==> src/rtl/lcd_interface_if.sv <==
// lcd_interface_if: CPU-side strobes/data and HD44780-style panel pins.
interface lcd_interface_if;
    logic [11:0] dbus;
    logic        lcd_wr;
    logic        lcd_rd;
    logic        lcd_e;
    logic        lcd_rs;
    logic        lcd_rw;
    logic [7:0]  lcd_data;
    logic [11:0] status;
    modport master (output dbus, lcd_wr, lcd_rd, input lcd_e, lcd_rs, lcd_rw, lcd_data, status);
    modport slave  (input dbus, lcd_wr, lcd_rd, output lcd_e, lcd_rs, lcd_rw, lcd_data, status);
endinterface

==> src/rtl/lcd_interface.sv <==
// lcd_interface: paced panel write sequencer with one-deep pending buffer and sticky overrun.
module lcd_interface #(
    parameter int SETUP_CYCLES   = 2,
    parameter int PULSE_CYCLES   = 12,
    parameter int HOLD_CYCLES    = 2,
    parameter int RECOVER_CYCLES = 100
) (
    input logic clk,
    input logic rst,
    lcd_interface_if.slave bus
);
    typedef enum logic [2:0] {IDLE, SETUP, PULSE, HOLD, RECOVER} state_t;
    state_t state, state_n;
    logic [15:0] cnt, cnt_n;
    logic [7:0] data_q, data_n;
    logic [8:0] buf_q, buf_n;
    logic wr_q, rd_q, e_q, rs_q, rs_n, pend_q, pend_n, ovr_q, ovr_n, busy_q;
    logic wr_edge, rd_edge, done, last;
    function automatic logic [15:0] reload(input state_t s);
        return s == SETUP   ? 16'(SETUP_CYCLES - 1) :
               s == PULSE   ? 16'(PULSE_CYCLES - 1) :
               s == HOLD    ? 16'(HOLD_CYCLES - 1) :
               s == RECOVER ? 16'(RECOVER_CYCLES - 1) : 16'd0;
    endfunction
    assign wr_edge = bus.lcd_wr & ~wr_q;
    assign rd_edge = bus.lcd_rd & ~rd_q;
    assign done    = cnt == 16'd0;
    assign last    = state == RECOVER && done;
    always_comb begin
        state_n = state;
        cnt_n   = done ? cnt : cnt - 16'd1;
        data_n  = data_q;
        rs_n    = rs_q;
        buf_n   = buf_q;
        pend_n  = pend_q;
        ovr_n   = ovr_q & ~rd_edge;
        case (state)
            IDLE:    state_n = wr_edge ? SETUP : IDLE;
            SETUP:   state_n = done ? PULSE : SETUP;
            PULSE:   state_n = done ? HOLD : PULSE;
            HOLD:    state_n = done ? RECOVER : HOLD;
            RECOVER: state_n = done ? ((pend_q | wr_edge) ? SETUP : IDLE) : RECOVER;
            default: state_n = IDLE;
        endcase
        if (state == IDLE && wr_edge)
            {rs_n, data_n} = bus.dbus[8:0];
        else if (wr_edge) begin
            if (last && !pend_q)
                {rs_n, data_n} = bus.dbus[8:0];
            else if (last || !pend_q) begin
                buf_n  = bus.dbus[8:0];
                pend_n = 1'b1;
            end else
                ovr_n = 1'b1;
        end
        if (last && pend_q) begin
            {rs_n, data_n} = buf_q;
            pend_n = wr_edge;
        end
        if (state_n != state)
            cnt_n = reload(state_n);
    end
    always_ff @(posedge clk) begin
        if (rst) begin
            state  <= IDLE;
            cnt    <= 16'd0;
            data_q <= 8'h00;
            rs_q   <= 1'b0;
            e_q    <= 1'b0;
            buf_q  <= 9'd0;
            pend_q <= 1'b0;
            ovr_q  <= 1'b0;
            busy_q <= 1'b0;
            wr_q   <= 1'b0;
            rd_q   <= 1'b0;
        end else begin
            state  <= state_n;
            cnt    <= cnt_n;
            data_q <= data_n;
            rs_q   <= rs_n;
            e_q    <= state_n == PULSE;
            buf_q  <= buf_n;
            pend_q <= pend_n;
            ovr_q  <= ovr_n;
            busy_q <= state_n != IDLE;
            wr_q   <= bus.lcd_wr;
            rd_q   <= bus.lcd_rd;
        end
    end
    assign bus.lcd_e    = e_q;
    assign bus.lcd_rs   = rs_q;
    assign bus.lcd_rw   = 1'b0;
    assign bus.lcd_data = data_q;
    assign bus.status   = {9'b0, ovr_q, pend_q, busy_q};
endmodule

==> src/flat_wrapper.sv <==
// flat-port wrapper written by rule: the top's interface ports become plain ports
module lcd_interface_flat 
#(
    parameter int SETUP_CYCLES   = 2,
    parameter int PULSE_CYCLES   = 12,
    parameter int HOLD_CYCLES    = 2,
    parameter int RECOVER_CYCLES = 100
)
  (clk, rst, bus_dbus, bus_lcd_wr, bus_lcd_rd, bus_lcd_e, bus_lcd_rs, bus_lcd_rw, bus_lcd_data, bus_status);
  lcd_interface_if bus_i ();
  input logic clk;
  input logic rst;
  input wire logic [$bits(bus_i.dbus)-1:0] bus_dbus;
  input wire logic [$bits(bus_i.lcd_wr)-1:0] bus_lcd_wr;
  input wire logic [$bits(bus_i.lcd_rd)-1:0] bus_lcd_rd;
  output wire logic [$bits(bus_i.lcd_e)-1:0] bus_lcd_e;
  output wire logic [$bits(bus_i.lcd_rs)-1:0] bus_lcd_rs;
  output wire logic [$bits(bus_i.lcd_rw)-1:0] bus_lcd_rw;
  output wire logic [$bits(bus_i.lcd_data)-1:0] bus_lcd_data;
  output wire logic [$bits(bus_i.status)-1:0] bus_status;
  assign bus_i.dbus = bus_dbus;
  assign bus_i.lcd_wr = bus_lcd_wr;
  assign bus_i.lcd_rd = bus_lcd_rd;
  assign bus_lcd_e = bus_i.lcd_e;
  assign bus_lcd_rs = bus_i.lcd_rs;
  assign bus_lcd_rw = bus_i.lcd_rw;
  assign bus_lcd_data = bus_i.lcd_data;
  assign bus_status = bus_i.status;
  lcd_interface #(.SETUP_CYCLES(SETUP_CYCLES), .PULSE_CYCLES(PULSE_CYCLES), .HOLD_CYCLES(HOLD_CYCLES), .RECOVER_CYCLES(RECOVER_CYCLES)) u_core (.clk(clk), .rst(rst), .bus(bus_i));
endmodule
==> config.mk <==
export PLATFORM = asap7
export DESIGN_NAME = lcd_interface_flat
export DESIGN_NICKNAME = d
export VERILOG_FILES = /design/src/rtl/lcd_interface_if.sv /design/src/rtl/lcd_interface.sv /design/src/flat_wrapper.sv
export SDC_FILE = /design/constraint.sdc
export NUM_CORES = 1
export LEC_CHECK = 0
export ABC_AREA = 1
export ABC_CLOCK_PERIOD_IN_PS = 300
export BUFFER_PORTS_ARGS = -buffer_cell BUFx2_ASAP7_75t_R
export CAP_MARGIN = 20
export CORE_MARGIN = 1
export CORE_UTILIZATION = 25
export CORNER = BC
export CTS_CLUSTER_DIAMETER = 20
export DETAILED_ROUTE_END_ITERATION = 10
export GPL_ROUTABILITY_DRIVEN = 1
export PLACE_DENSITY = 0.54
export SLEW_MARGIN = 10
export SYNTH_ARGS = -nofsm -noshare
export SYNTH_HDL_FRONTEND = slang
export SYNTH_SLANG_ARGS = --single-unit
export TNS_END_PERCENT = 1
==> constraint.sdc <==
# times in ps, capacitances in fF
create_clock -name clk -period 300 [get_ports clk]
set_input_delay 60 -clock clk [delete_from_list [all_inputs] [get_ports clk]]
set_output_delay 60 -clock clk [all_outputs]
set_load 1 [all_outputs]
# --- Word-level counts from Yosys, hierarchy flattened ---
# Index checks and enable logic that the tools add are counted.
totals:
  n_memories: 0
  ram_bits: 0
  latchBits: 0
  register_bits: 43
  wordCells: 79
  mem_bits_ro: 0
classes:
  addsub: 1
  n_mul: 0
  mux: 30
  div_mod_pow: 0
  n_bitwise: 9
  n_lt_le_gt_ge: 0
  shift: 0
  reduce_logical: 16
  eq_ne: 12
ops:
  columns: ["op", "count"]
  rows:
  - ["$mux 16", 5]
  - ["$mux 8", 4]
  - ["$logic_not 16->1", 1]
  - ["$mux 1", 16]
  - ["$sub 16x1->16 const B", 1]
  - ["$pmux 3 s5", 1]
  - ["$eq 3x2->1 const B", 4]
  - ["$reduce_bool 3->1", 3]
  - ["$reduce_and 4->1", 2]
  - ["$mux 7", 1]
  - ["$eq 3x1->1 const B", 2]
  - ["$eq 3x3->1 const B", 2]
  - ["$mux 3", 2]
  - ["$ne 2x2->1 const B", 3]
  - ["$not 1->1", 5]
  - ["$logic_and 1x1->1", 4]
  - ["$reduce_bool 2->1", 2]
  - ["$and 1x1->1", 3]
  - ["$logic_not 3->1", 1]
  - ["$ne 3x3->1", 1]
  - ["$mux 2", 1]
  - ["$reduce_and 2->1", 1]
  - ["$logic_not 1->1", 1]
  - ["$logic_or 1x1->1", 1]
  - ["$or 1x1->1", 1]

# --- Logic depth before layout (Yosys ltp) ---
# Gate-level depths: netlist of run 1.
logic_depth:
  word_depth: 12
  ltp_mapped: 13
  ltp_nobuf: 11

# --- Least setup slack after synthesis of run 1 ---
# Ideal clock, no wire load.
synth_path:
  path_type: "reg2reg"
  startpoint: "register u_core.cnt[0]"
  endpoint: "register u_core.cnt[10]"
  period_less_slack_ps: 257.6
  arrival_time_ps: 242.4
  setup_ps: 15.2
  path_buffers: 1
  slack_ps: 42.4
  stages_incl_launch_ff: 12
  cell_sequence: "DFFHQNx1 NAND2x2 NOR2x2 NAND2x2 INVx1 NAND2x2 AO21x1 INVx1 OAI21x1 NAND2x2 BUFx12f AOI21x1"
synth_between:
  elab_chain_len: 7
  word_cells_on_any_way: 15
synth_rtl:
  columns: ["item", "line_no", "rtl"]
  rows:
  - ["start: declaration", "lcd_interface.sv:14", "logic [15:0] cnt, cnt_n;"]
  - ["start signal: assignment", "lcd_interface.sv:78", "cnt <= cnt_n;"]
  - ["$logic_not 16->1", "lcd_interface.sv:27", "assign done = cnt == 16'd0;"]
  - ["$mux 3 (tied with other cells)", "lcd_interface.sv:42", "RECOVER: state_n = done ? ((pend_q | wr_edge) ? SETUP : IDLE) : RECOVER;"]
  - ["$pmux 3 s5", "lcd_interface.sv:37", "case (state)"]
  - ["$eq 3x2->1", "lcd_interface.sv:21", "s == PULSE ? 16'(PULSE_CYCLES - 1) :"]
  - ["$mux 16", "lcd_interface.sv:21", null]
  - ["$mux 16", "lcd_interface.sv:20", "return s == SETUP ? 16'(SETUP_CYCLES - 1) :"]
  - ["$mux 16", "lcd_interface.sv:60", "if (state_n != state)"]
# Several ways; a longest one is shown, not always the timed one. The select of a mux whose other input is x is not followed.
# A chain may end at the register's enable or synchronous reset.

# --- Final worst setup path of run 1 ---
layout_path:
  startpoint: "register u_core.cnt[0]"
  endpoint: "register u_core.cnt[11]"
# Same word-level chain as after synthesis.

==> impl_metrics.ini, run 1 <==
[status]
status = complete, no violations

[power_and_ir_drop]
power.density_mw_per_mm2 = 26500
ir_drop_v = 0.00428
finalPower_mw = 1.08
p_leak_nw = 23.4

[cells_and_area]
final_common_cell = DFFHQNx1
area_growth_pct = 14.4
antenna_cells = 0
final_cell_mix = 43 x DFFHQNx1, 35 x INVx1, 31 x NOR2x1, 29 x NAND2x1, 25 x BUFx2
post-route-util_pct = 29.5
drive_gt1_share_pct = 31.0
stdcell_area_sq_um = 40.6
final_nets = 318

[detailed_routing]
route.detailed.drc = 0
ant_nets = 0
vias_per_cell = 5.33
wire_per_inst_um = 1.41
drt_pre_antenna_iters = 2
drt_wl_total_um = 547
drt_iter0_drc = 13
vias = 2073

[floorplanning]
num_io_pins = 39
die_w_um = 13.9
dieArea_sq_um = 194
initial_core_util_pct = 25.8
core-area_sq_um = 138
num_rows = 43
die_y_um = 13.9

[timing]
min_period_ps = 268
timing.final.crit_share_pct = 89.2
tightest_slew_ps = 80.6
max_slew_margin_pct = 74.8
clock.fmax_mhz = 3740
skew_ps = 2.68
finalHoldViolations = 0
setup_viol = 0
slew_viol_final = 0
setup_tns_ps = 0
rsz0062_at_grt = false

[setup_path]
critPathKind = register to register
crit_buf_inv = 2
reg2reg_depth = 10
cp-start-kind = register
startpoint = u_core.cnt[0]
worstPathCellList = NAND2x2, NOR2x2, NAND2x2, INVx1, NAND2x2, AO21x1, INVx1, OAI21x1, NAND2x2, AOI21x1
cp_max_fo = 11
worstReg2RegStart = u_core.cnt[0]
r2r_slack_ps = 32
crit_path_top_delay_cell = DFFHQNx1
critPathMaxStageDelay_ps = 52
r2r_end = u_core.cnt[11]
critPathArrivalTime_ps = 298
cp_common_cell = NAND2x2
endpoint_kind = register
cpLargestDelayFamily = simple AND/OR/NAND/NOR gates
crit_required_ps = 330

[clock_network]
clock_latency_ps = 43
cts_tree = done
htree_levels = 2
clockRootBuffer = BUFx4
cts_setup_buffers = 0
max-clock-path-buffers = 2
cts_sinks = 43
post_cts_resized = 0
cts_made_buffers = 5
clkSlewWorstSetupHoldPaths_ps = 20
cts_hold_buf = 0

[place]
place_area_sq_um = 39.0
dpl.hpwl_um = 415
gp_congestion = 0.508
io_buffers = 25

[synth]
syn_inst = 275
synth-simple-area-share_pct = 30.5
syn_area_per_cell_sq_um = 0.129
synth-adder-area-share_pct = 0
ys_types = 24
synthXorXnorAreaFrac_pct = 3.16
synth-compound-area-share_pct = 21.7
ys_warn_count = 1
synth-seq-area-share_pct = 35.3
netlist_area_sq_um = 35.5
synth_comb_area_leader = simple AND/OR/NAND/NOR gates
ys_ff_latch = 43

[run]
cap_violations = 0

[global_route]
grt_pass1_vias = 2049
grt_usage_pct = 3.75
grt.overflow.total = 0
grt_max_degree = 20
grt_pass1_wl_um = 956

[worst_hold_path]
hold_start = bus_lcd_wr
worstHoldPathCells = 2
min_path_type = input port to register
hold_end = u_core.wr_q
## routing by layer
| layer | vias to the layer above | track usage (%) | wire [um] |
|---|---|---|---|
| M7 | - | 0 | 0 |
| M5 | 0 | 1.11 | 19 |
| M6 | 0 | 0 | 0 |
| M3 | 59 | 7.18 | 250 |
| M2 | 1086 | 8.44 | 242 |
| M1 | 904 | - | - |
| M4 | 24 | 1.62 | 35 |
## cells in the mapped netlist
| cell | count | area (sq um) |
|---|---|---|
| XNOR2x2 | 6 | 0.962 |
| NOR3x2 | 1 | 0.292 |
| XOR2x2 | 1 | 0.160 |
| AO21x1 | 7 | 0.612 |
| AND3x1 | 9 | 0.787 |
| NAND2x1 | 29 | 2.54 |
| NAND3x1 | 3 | 0.481 |
| TIELOx1 | 1 | 0.0437 |
| NAND2x2 | 8 | 1.17 |
| OA21x2 | 11 | 1.12 |
| BUFx12f | 1 | 0.262 |
| AOI211x1 | 18 | 3.15 |
| BUFx3 | 1 | 0.0875 |
| AOI21x1 | 14 | 1.63 |
| NOR2x1 | 31 | 2.71 |
| OR3x1 | 1 | 0.0875 |
| INVx1 | 35 | 1.53 |
| OAI21x1 | 9 | 1.05 |
| BUFx2 | 17 | 1.24 |
| NOR2x2 | 7 | 1.02 |
| AND2x2 | 20 | 1.75 |
| BUFx6f | 1 | 0.146 |
| OA22x2 | 1 | 0.146 |
| DFFHQNx1 | 43 | 12.5 |
## cell families (layout without fill, tap and decap cells)
| family | Yosys count | count (layout) |
|---|---|---|
| AO/OA/AOI/OAI | 60 | 60 |
| XOR/XNOR | 7 | 7 |
| buffers and inverters | 55 | 74 |
| flip-flops | 43 | 43 |
| other | 1 | 10 |
| AND/OR/NAND/NOR | 109 | 109 |
## registers in the layout, summed over array words and instances, names as in the netlist
name and cells:
u_core.ovr_q 1, u_core.wr_q 1, u_core.state 3, u_core.bus.lcd_data 8
u_core.bus.lcd_rs 1, u_core.buf_q 9, u_core.rd_q 1, u_core.bus.lcd_e 1
u_core.cnt 16, u_core.busy_q 1, u_core.pend_q 1
## power by group
part / internal, mW / switching (mW)
Combinational: 0.214 / 0.304
Sequential: 0.287 / 0.0412
Clock: 0.151 / 0.0784
## stage by stage
step	worst slack, ps	cells	hold slack (ps)
after global placement	38.9	381	40.6
after global routing	18.5	389	27.2
after detailed placement	38.5	381	40.1
after floorplan	42.4	284	39.1
final	32.4	389	28.6
after CTS	33.1	389	27.8
## cell type report
| class | instances | area (sq um) |
|---|---|---|
| Clock buffer | 8 | 1.62 |
| Fill cell | 633 | 97.3 |
| Inverter | 35 | 1.53 |
| Multi-Input combinational cell | 176 | 19.7 |
| Sequential cell | 43 | 12.5 |
| Tap cell | 86 | 2.51 |
| Tie cell | 10 | 0.437 |
| Timing Repair Buffer | 31 | 2.35 |
## worst reg2reg max path, stage by stage, from the launching register on
cell and delay (ps):
DFFHQNx1 52, NAND2x2 20, NOR2x2 15, NAND2x2 24
INVx1 19, NAND2x2 20, AO21x1 27, INVx1 11
OAI21x1 17, NAND2x2 29, AOI21x1 21
## how the worst max path moves through the flow
stage,endpoint,slack [ps],cells after the start
after floorplan,u_core.cnt[10],42,11
final,u_core.cnt[11],32,10
after global routing,u_core.cnt[10],19,10
after CTS,u_core.cnt[11],33,10
after detailed placement,u_core.cnt[11],38,10
after global placement,u_core.cnt[10],39,10
Note: power is estimated with default switching activity, not from simulation.
==> run 2, diff against run 1 <==
Settings changed: RECOVER_POWER set to 100, SETUP_SLACK_MARGIN set to 50.0.
==> impl_metrics.ini, run 2 (synthesis results as in run 1) <==
[status]
status = complete, no violations

[cells_and_area]
largest_reg_flops = 16
final_cell_mix = 40 x DFFHQNx1, 35 x INVx1, 34 x BUFx2, 32 x NOR2x1, 30 x NAND2x1
top_register = u_core.cnt
area_growth_pct = 16.3
antenna_cells = 0
final_common_cell = DFFHQNx1
drive_gt1_share_pct = 34.5
stdcell_count = 405
final_nets = 334

[floorplanning]
die_w_um = 13.9
num_io_pins = 39
die_y_um = 13.9
core-area_sq_um = 138
dieArea_sq_um = 194
num_rows = 43
initial_core_util_pct = 25.8

[clock_network]
clkSlewWorstSetupHoldPaths_ps = 19
cts_hold_buf = 0
cts_tree = done
max-clock-path-buffers = 2
cts_made_buffers = 5
clockRootBuffer = BUFx4
htree_levels = 2
cts_sinks = 43
clock_latency_ps = 42

[setup_path]
worst-path-stages = 9
cpLargestDelayFamily = simple AND/OR/NAND/NOR gates
reg2reg_depth = 9
r2r_slack_ps = 39
critPathKind = register to register
endpoint_kind = register
cp-start-kind = register
critPathArrivalTime_ps = 291
crit_required_ps = 330
crit_buf_inv = 2
worstPathCellList = NAND2x2, NOR2x1, NAND2x1, BUFx2, NOR3x1, NAND2x2, BUFx2, AOI211x1, AOI211x1
cp_max_fo = 18
critPathMaxStageDelay_ps = 47
crit_path_top_delay_cell = DFFHQNx1

[timing]
finalHoldViolations = 0
min_period_ps = 261
timing.final.crit_share_pct = 87.0
rsz0062_at_grt = false
clock.fmax_mhz = 3830
slew_viol_final = 0
max_slew_margin_pct = 73.5
setup_tns_ps = 0
skew_ps = 2.21
tightest_slew_ps = 85.0
setup_viol = 0

[detailed_routing]
drt-m2-wl_um = 235
route.detailed.drc = 0
wire_per_inst_um = 1.34
drt_iter0_drc = 35
drt_pre_antenna_iters = 2
vias_per_cell = 5.27
ant_nets = 0
wl_m4_um = 40
dr_wl_m3_um = 254
drt_wl_total_um = 543
vias = 2135

[run]
cap_violations = 0

[place]
gp_congestion = 0.508
dpl.hpwl_um = 404
io_buffers = 25
place_inst = 381

[worst_hold_path]
min_path_type = input port to register
worstHoldPathCells = 2

[power_and_ir_drop]
power.density_mw_per_mm2 = 25600
p_leak_nw = 24.4
ir_drop_v = 0.00391

[global_route]
grt_usage_pct = 3.68
grt_pass1_wl_um = 946
grt.overflow.total = 0
grt_max_degree = 20
grt_pass1_vias = 2094
## run 2: cell count changes in the layout (fill, tap and decap cells not counted), sizes merged
cell,before,now
BUF,39,55
## run 2: final cells by class
| cell class | instances | area [sq um] |
|---|---|---|
| fill | 630 | 96.6 |
| multi-input combinational | 176 | 19.4 |
| sequential | 43 | 12.6 |
| timing repair buffer | 47 | 3.62 |
| tap | 86 | 2.51 |
| inverter | 35 | 1.53 |
| clock buffer | 8 | 1.21 |
| tie | 10 | 0.437 |
## run 2: worst paths after layout
check,from,endpoint
min,bus_lcd_wr,u_core.wr_q
min reg2reg,u_core.bus.lcd_data[1],u_core.bus.lcd_data[1]
max reg2reg,u_core.cnt[1],u_core.bus.lcd_data[4]
max,u_core.cnt[1],u_core.bus.lcd_data[4]
## run 2: report_power, final
part	internal [mW]	switching, mW	total [mW]
clock network	0.107	0.0733	0.181
registers	0.288	0.0379	0.326
logic	0.245	0.304	0.549
total	0.640	0.415	1.06
## run 2: what timing repair did
item	4_1_cts	5_1_grt
gates cloned	0	0
gates resized for setup	0	2
setup buffers	3	13
endpoints found under the setup margin	10	16
pin swaps	0	2
## run 2: metal layers
layer  global-route usage (%)  share of wire [%]
M6                          0                  0
M3                       7.13                 47
M5                       1.07                2.4
M4                       1.68                7.4
M2                       8.09                 43
M7                          0                  0
## run 2: per-stage QoR
| stage | setup WS, ps | total power [mW] | hold WS (ps) | instance area, sq um | utilization, % |
|---|---|---|---|---|---|
| 4_1_cts | 52.5 | 1.04 | 28.2 | 40.6 | 29.5 |
| 2_1_floorplan | 47.8 | 0.813 | 39.1 | 35.9 | - |
| 5_1_grt | 24.9 | 1.10 | 27.6 | 41.3 | 29.9 |
| 6_report | 39.0 | 1.06 | 29.2 | 41.3 | 29.9 |
| 3_5_place_dp | 45.8 | 0.857 | 40.1 | 39.0 | 28.3 |
| 3_3_place_gp | 46.8 | 0.856 | 40.6 | 39.0 | 28.3 |
==> run 3, diff against run 2 <==
Settings changed: SETUP_SLACK_MARGIN 50.0 to 15.0.
==> impl_metrics.ini, run 3 (synthesis results as in run 1) <==
[status]
status = complete, no violations

[detailed_routing]
wire_per_inst_um = 1.42
drt_iter0_drc = 13
vias = 2104
route.detailed.drc = 0
drt_pre_antenna_iters = 2
vias_per_cell = 5.41
ant_nets = 0
drt_wl_total_um = 551

[global_route]
grt.overflow.total = 0
grt_pass1_wl_um = 956
grt_usage_pct = 3.75
grt_pass1_vias = 2049
grt_max_degree = 20

[clock_network]
clock_latency_ps = 43
clkSlewWorstSetupHoldPaths_ps = 20
cts_made_buffers = 5
cts_setup_buffers = 0
htree_levels = 2
post_cts_resized = 0
cts_tree = done
cts_hold_buf = 0
clockRootBuffer = BUFx4
max-clock-path-buffers = 2
cts_sinks = 43

[cells_and_area]
final_nets = 318
area_growth_pct = 13.8
largest_reg_flops = 16
final_cell_mix = 43 x DFFHQNx1, 35 x INVx1, 32 x NOR2x1, 29 x NAND2x1, 29 x BUFx2
top_register = u_core.cnt
final_common_cell = DFFHQNx1
drive_gt1_share_pct = 30.4
antenna_cells = 0

[floorplanning]
num_io_pins = 39
dieArea_sq_um = 194
initial_core_util_pct = 25.8
die_w_um = 13.9
die_y_um = 13.9
core-area_sq_um = 138
num_rows = 43

[setup_path]
endpoint_kind = register
worstPathCellList = NAND2x2, NOR2x1, NAND2x2, INVx1, NAND2x2, AO21x1, INVx1, OAI21x1, NAND2x2, AOI21x1
cp_max_fo = 11
critPathArrivalTime_ps = 300
worstReg2RegStart = u_core.cnt[0]
r2r_end = u_core.cnt[11]
reg2reg_depth = 10
cp-start-kind = register
crit_required_ps = 330
crit_path_top_delay_cell = DFFHQNx1
critPathKind = register to register
r2r_slack_ps = 30
cp_common_cell = NAND2x2
critPathMaxStageDelay_ps = 52

[worst_hold_path]
hold_end = u_core.wr_q
min_path_type = input port to register
hold_start = bus_lcd_wr
worstHoldPathCells = 2

[timing]
skew_ps = 2.70
clock.fmax_mhz = 3710
setup_viol = 0
setup_tns_ps = 0
min_period_ps = 270
max_slew_margin_pct = 74.8
finalHoldViolations = 0
slew_viol_final = 0
hold_slack_ps = 28.6
rsz0062_at_grt = false
setup_ws_ps = 30.1
tightest_slew_ps = 80.6
timing.final.crit_share_pct = 90.0

[power_and_ir_drop]
power.density_mw_per_mm2 = 26300
ir_drop_v = 0.00427
p_leak_nw = 23.2

[place]
io_buffers = 25
post-place-ws_ps = 38.5
gp_congestion = 0.508
dpl.hpwl_um = 415

[run]
cap_violations = 0
## run 3: changes by cell type in the layout (fill, tap and decap cells not counted), sizes merged
cell	delta
BUF	-16
## run 3: critical path, delay by kind of cell, from the launching register on
kind | cells | cell delay [ps]
AND/OR/NAND/NOR | 5 | 110
AO/OA/AOI/OAI | 3 | 59
buffers and inverters | 2 | 28
flip-flops | 1 | 52
## run 3: worst max path at each step
stage / cells after the start / to / startpoint / slack, ps
after floorplan: 11 / u_core.cnt[10] / u_core.cnt[0] / 42
after global placement: 10 / u_core.cnt[10] / u_core.cnt[0] / 39
after detailed placement: 10 / u_core.cnt[11] / u_core.cnt[0] / 38
after CTS: 10 / u_core.cnt[11] / u_core.cnt[0] / 33
after global routing: 10 / u_core.cnt[10] / u_core.cnt[0] / 16
final: 10 / u_core.cnt[11] / u_core.cnt[0] / 30
## run 3: where the power goes
group | internal (mW) | switching, mW | leakage (nW) | total, mW
clock | 0.151 | 0.0782 | 1.52 | 0.229
sequential | 0.287 | 0.0413 | 7.03 | 0.328
combinational | 0.209 | 0.296 | 14.6 | 0.505
total | 0.647 | 0.415 | 23.2 | 1.06
## run 3: layout make-up
type | instances | area, sq um
Fill cell | 636 | 97.5
Multi-Input combinational cell | 176 | 19.5
Sequential cell | 43 | 12.5
Tap cell | 86 | 2.51
Timing Repair Buffer | 31 | 2.29
Clock buffer | 8 | 1.62
Inverter | 35 | 1.53
Tie cell | 10 | 0.437
## run 3: per-stage QoR
step | instance area, sq um | util [%] | power (mW) | cells
after CTS | 40.6 | 29.5 | 1.08 | 389
after floorplan | 35.9 | - | 0.813 | 284
after detailed placement | 39.0 | 28.3 | 0.858 | 381
after global routing | 40.4 | 29.3 | 1.10 | 389
final | 40.4 | 29.3 | 1.06 | 389
after global placement | 39.0 | 28.3 | 0.857 | 381
## run 3: per-layer routing
| layer | track usage (%) | up-vias | routed length, um |
|---|---|---|---|
| M7 | 0 | - | 0 |
| M2 | 8.44 | 1108 | 243 |
| M3 | 7.18 | 67 | 251 |
| M4 | 1.62 | 24 | 36 |
| M6 | 0 | 0 | 0 |
| M5 | 1.11 | 0 | 19 |
| M1 | - | 905 | - |
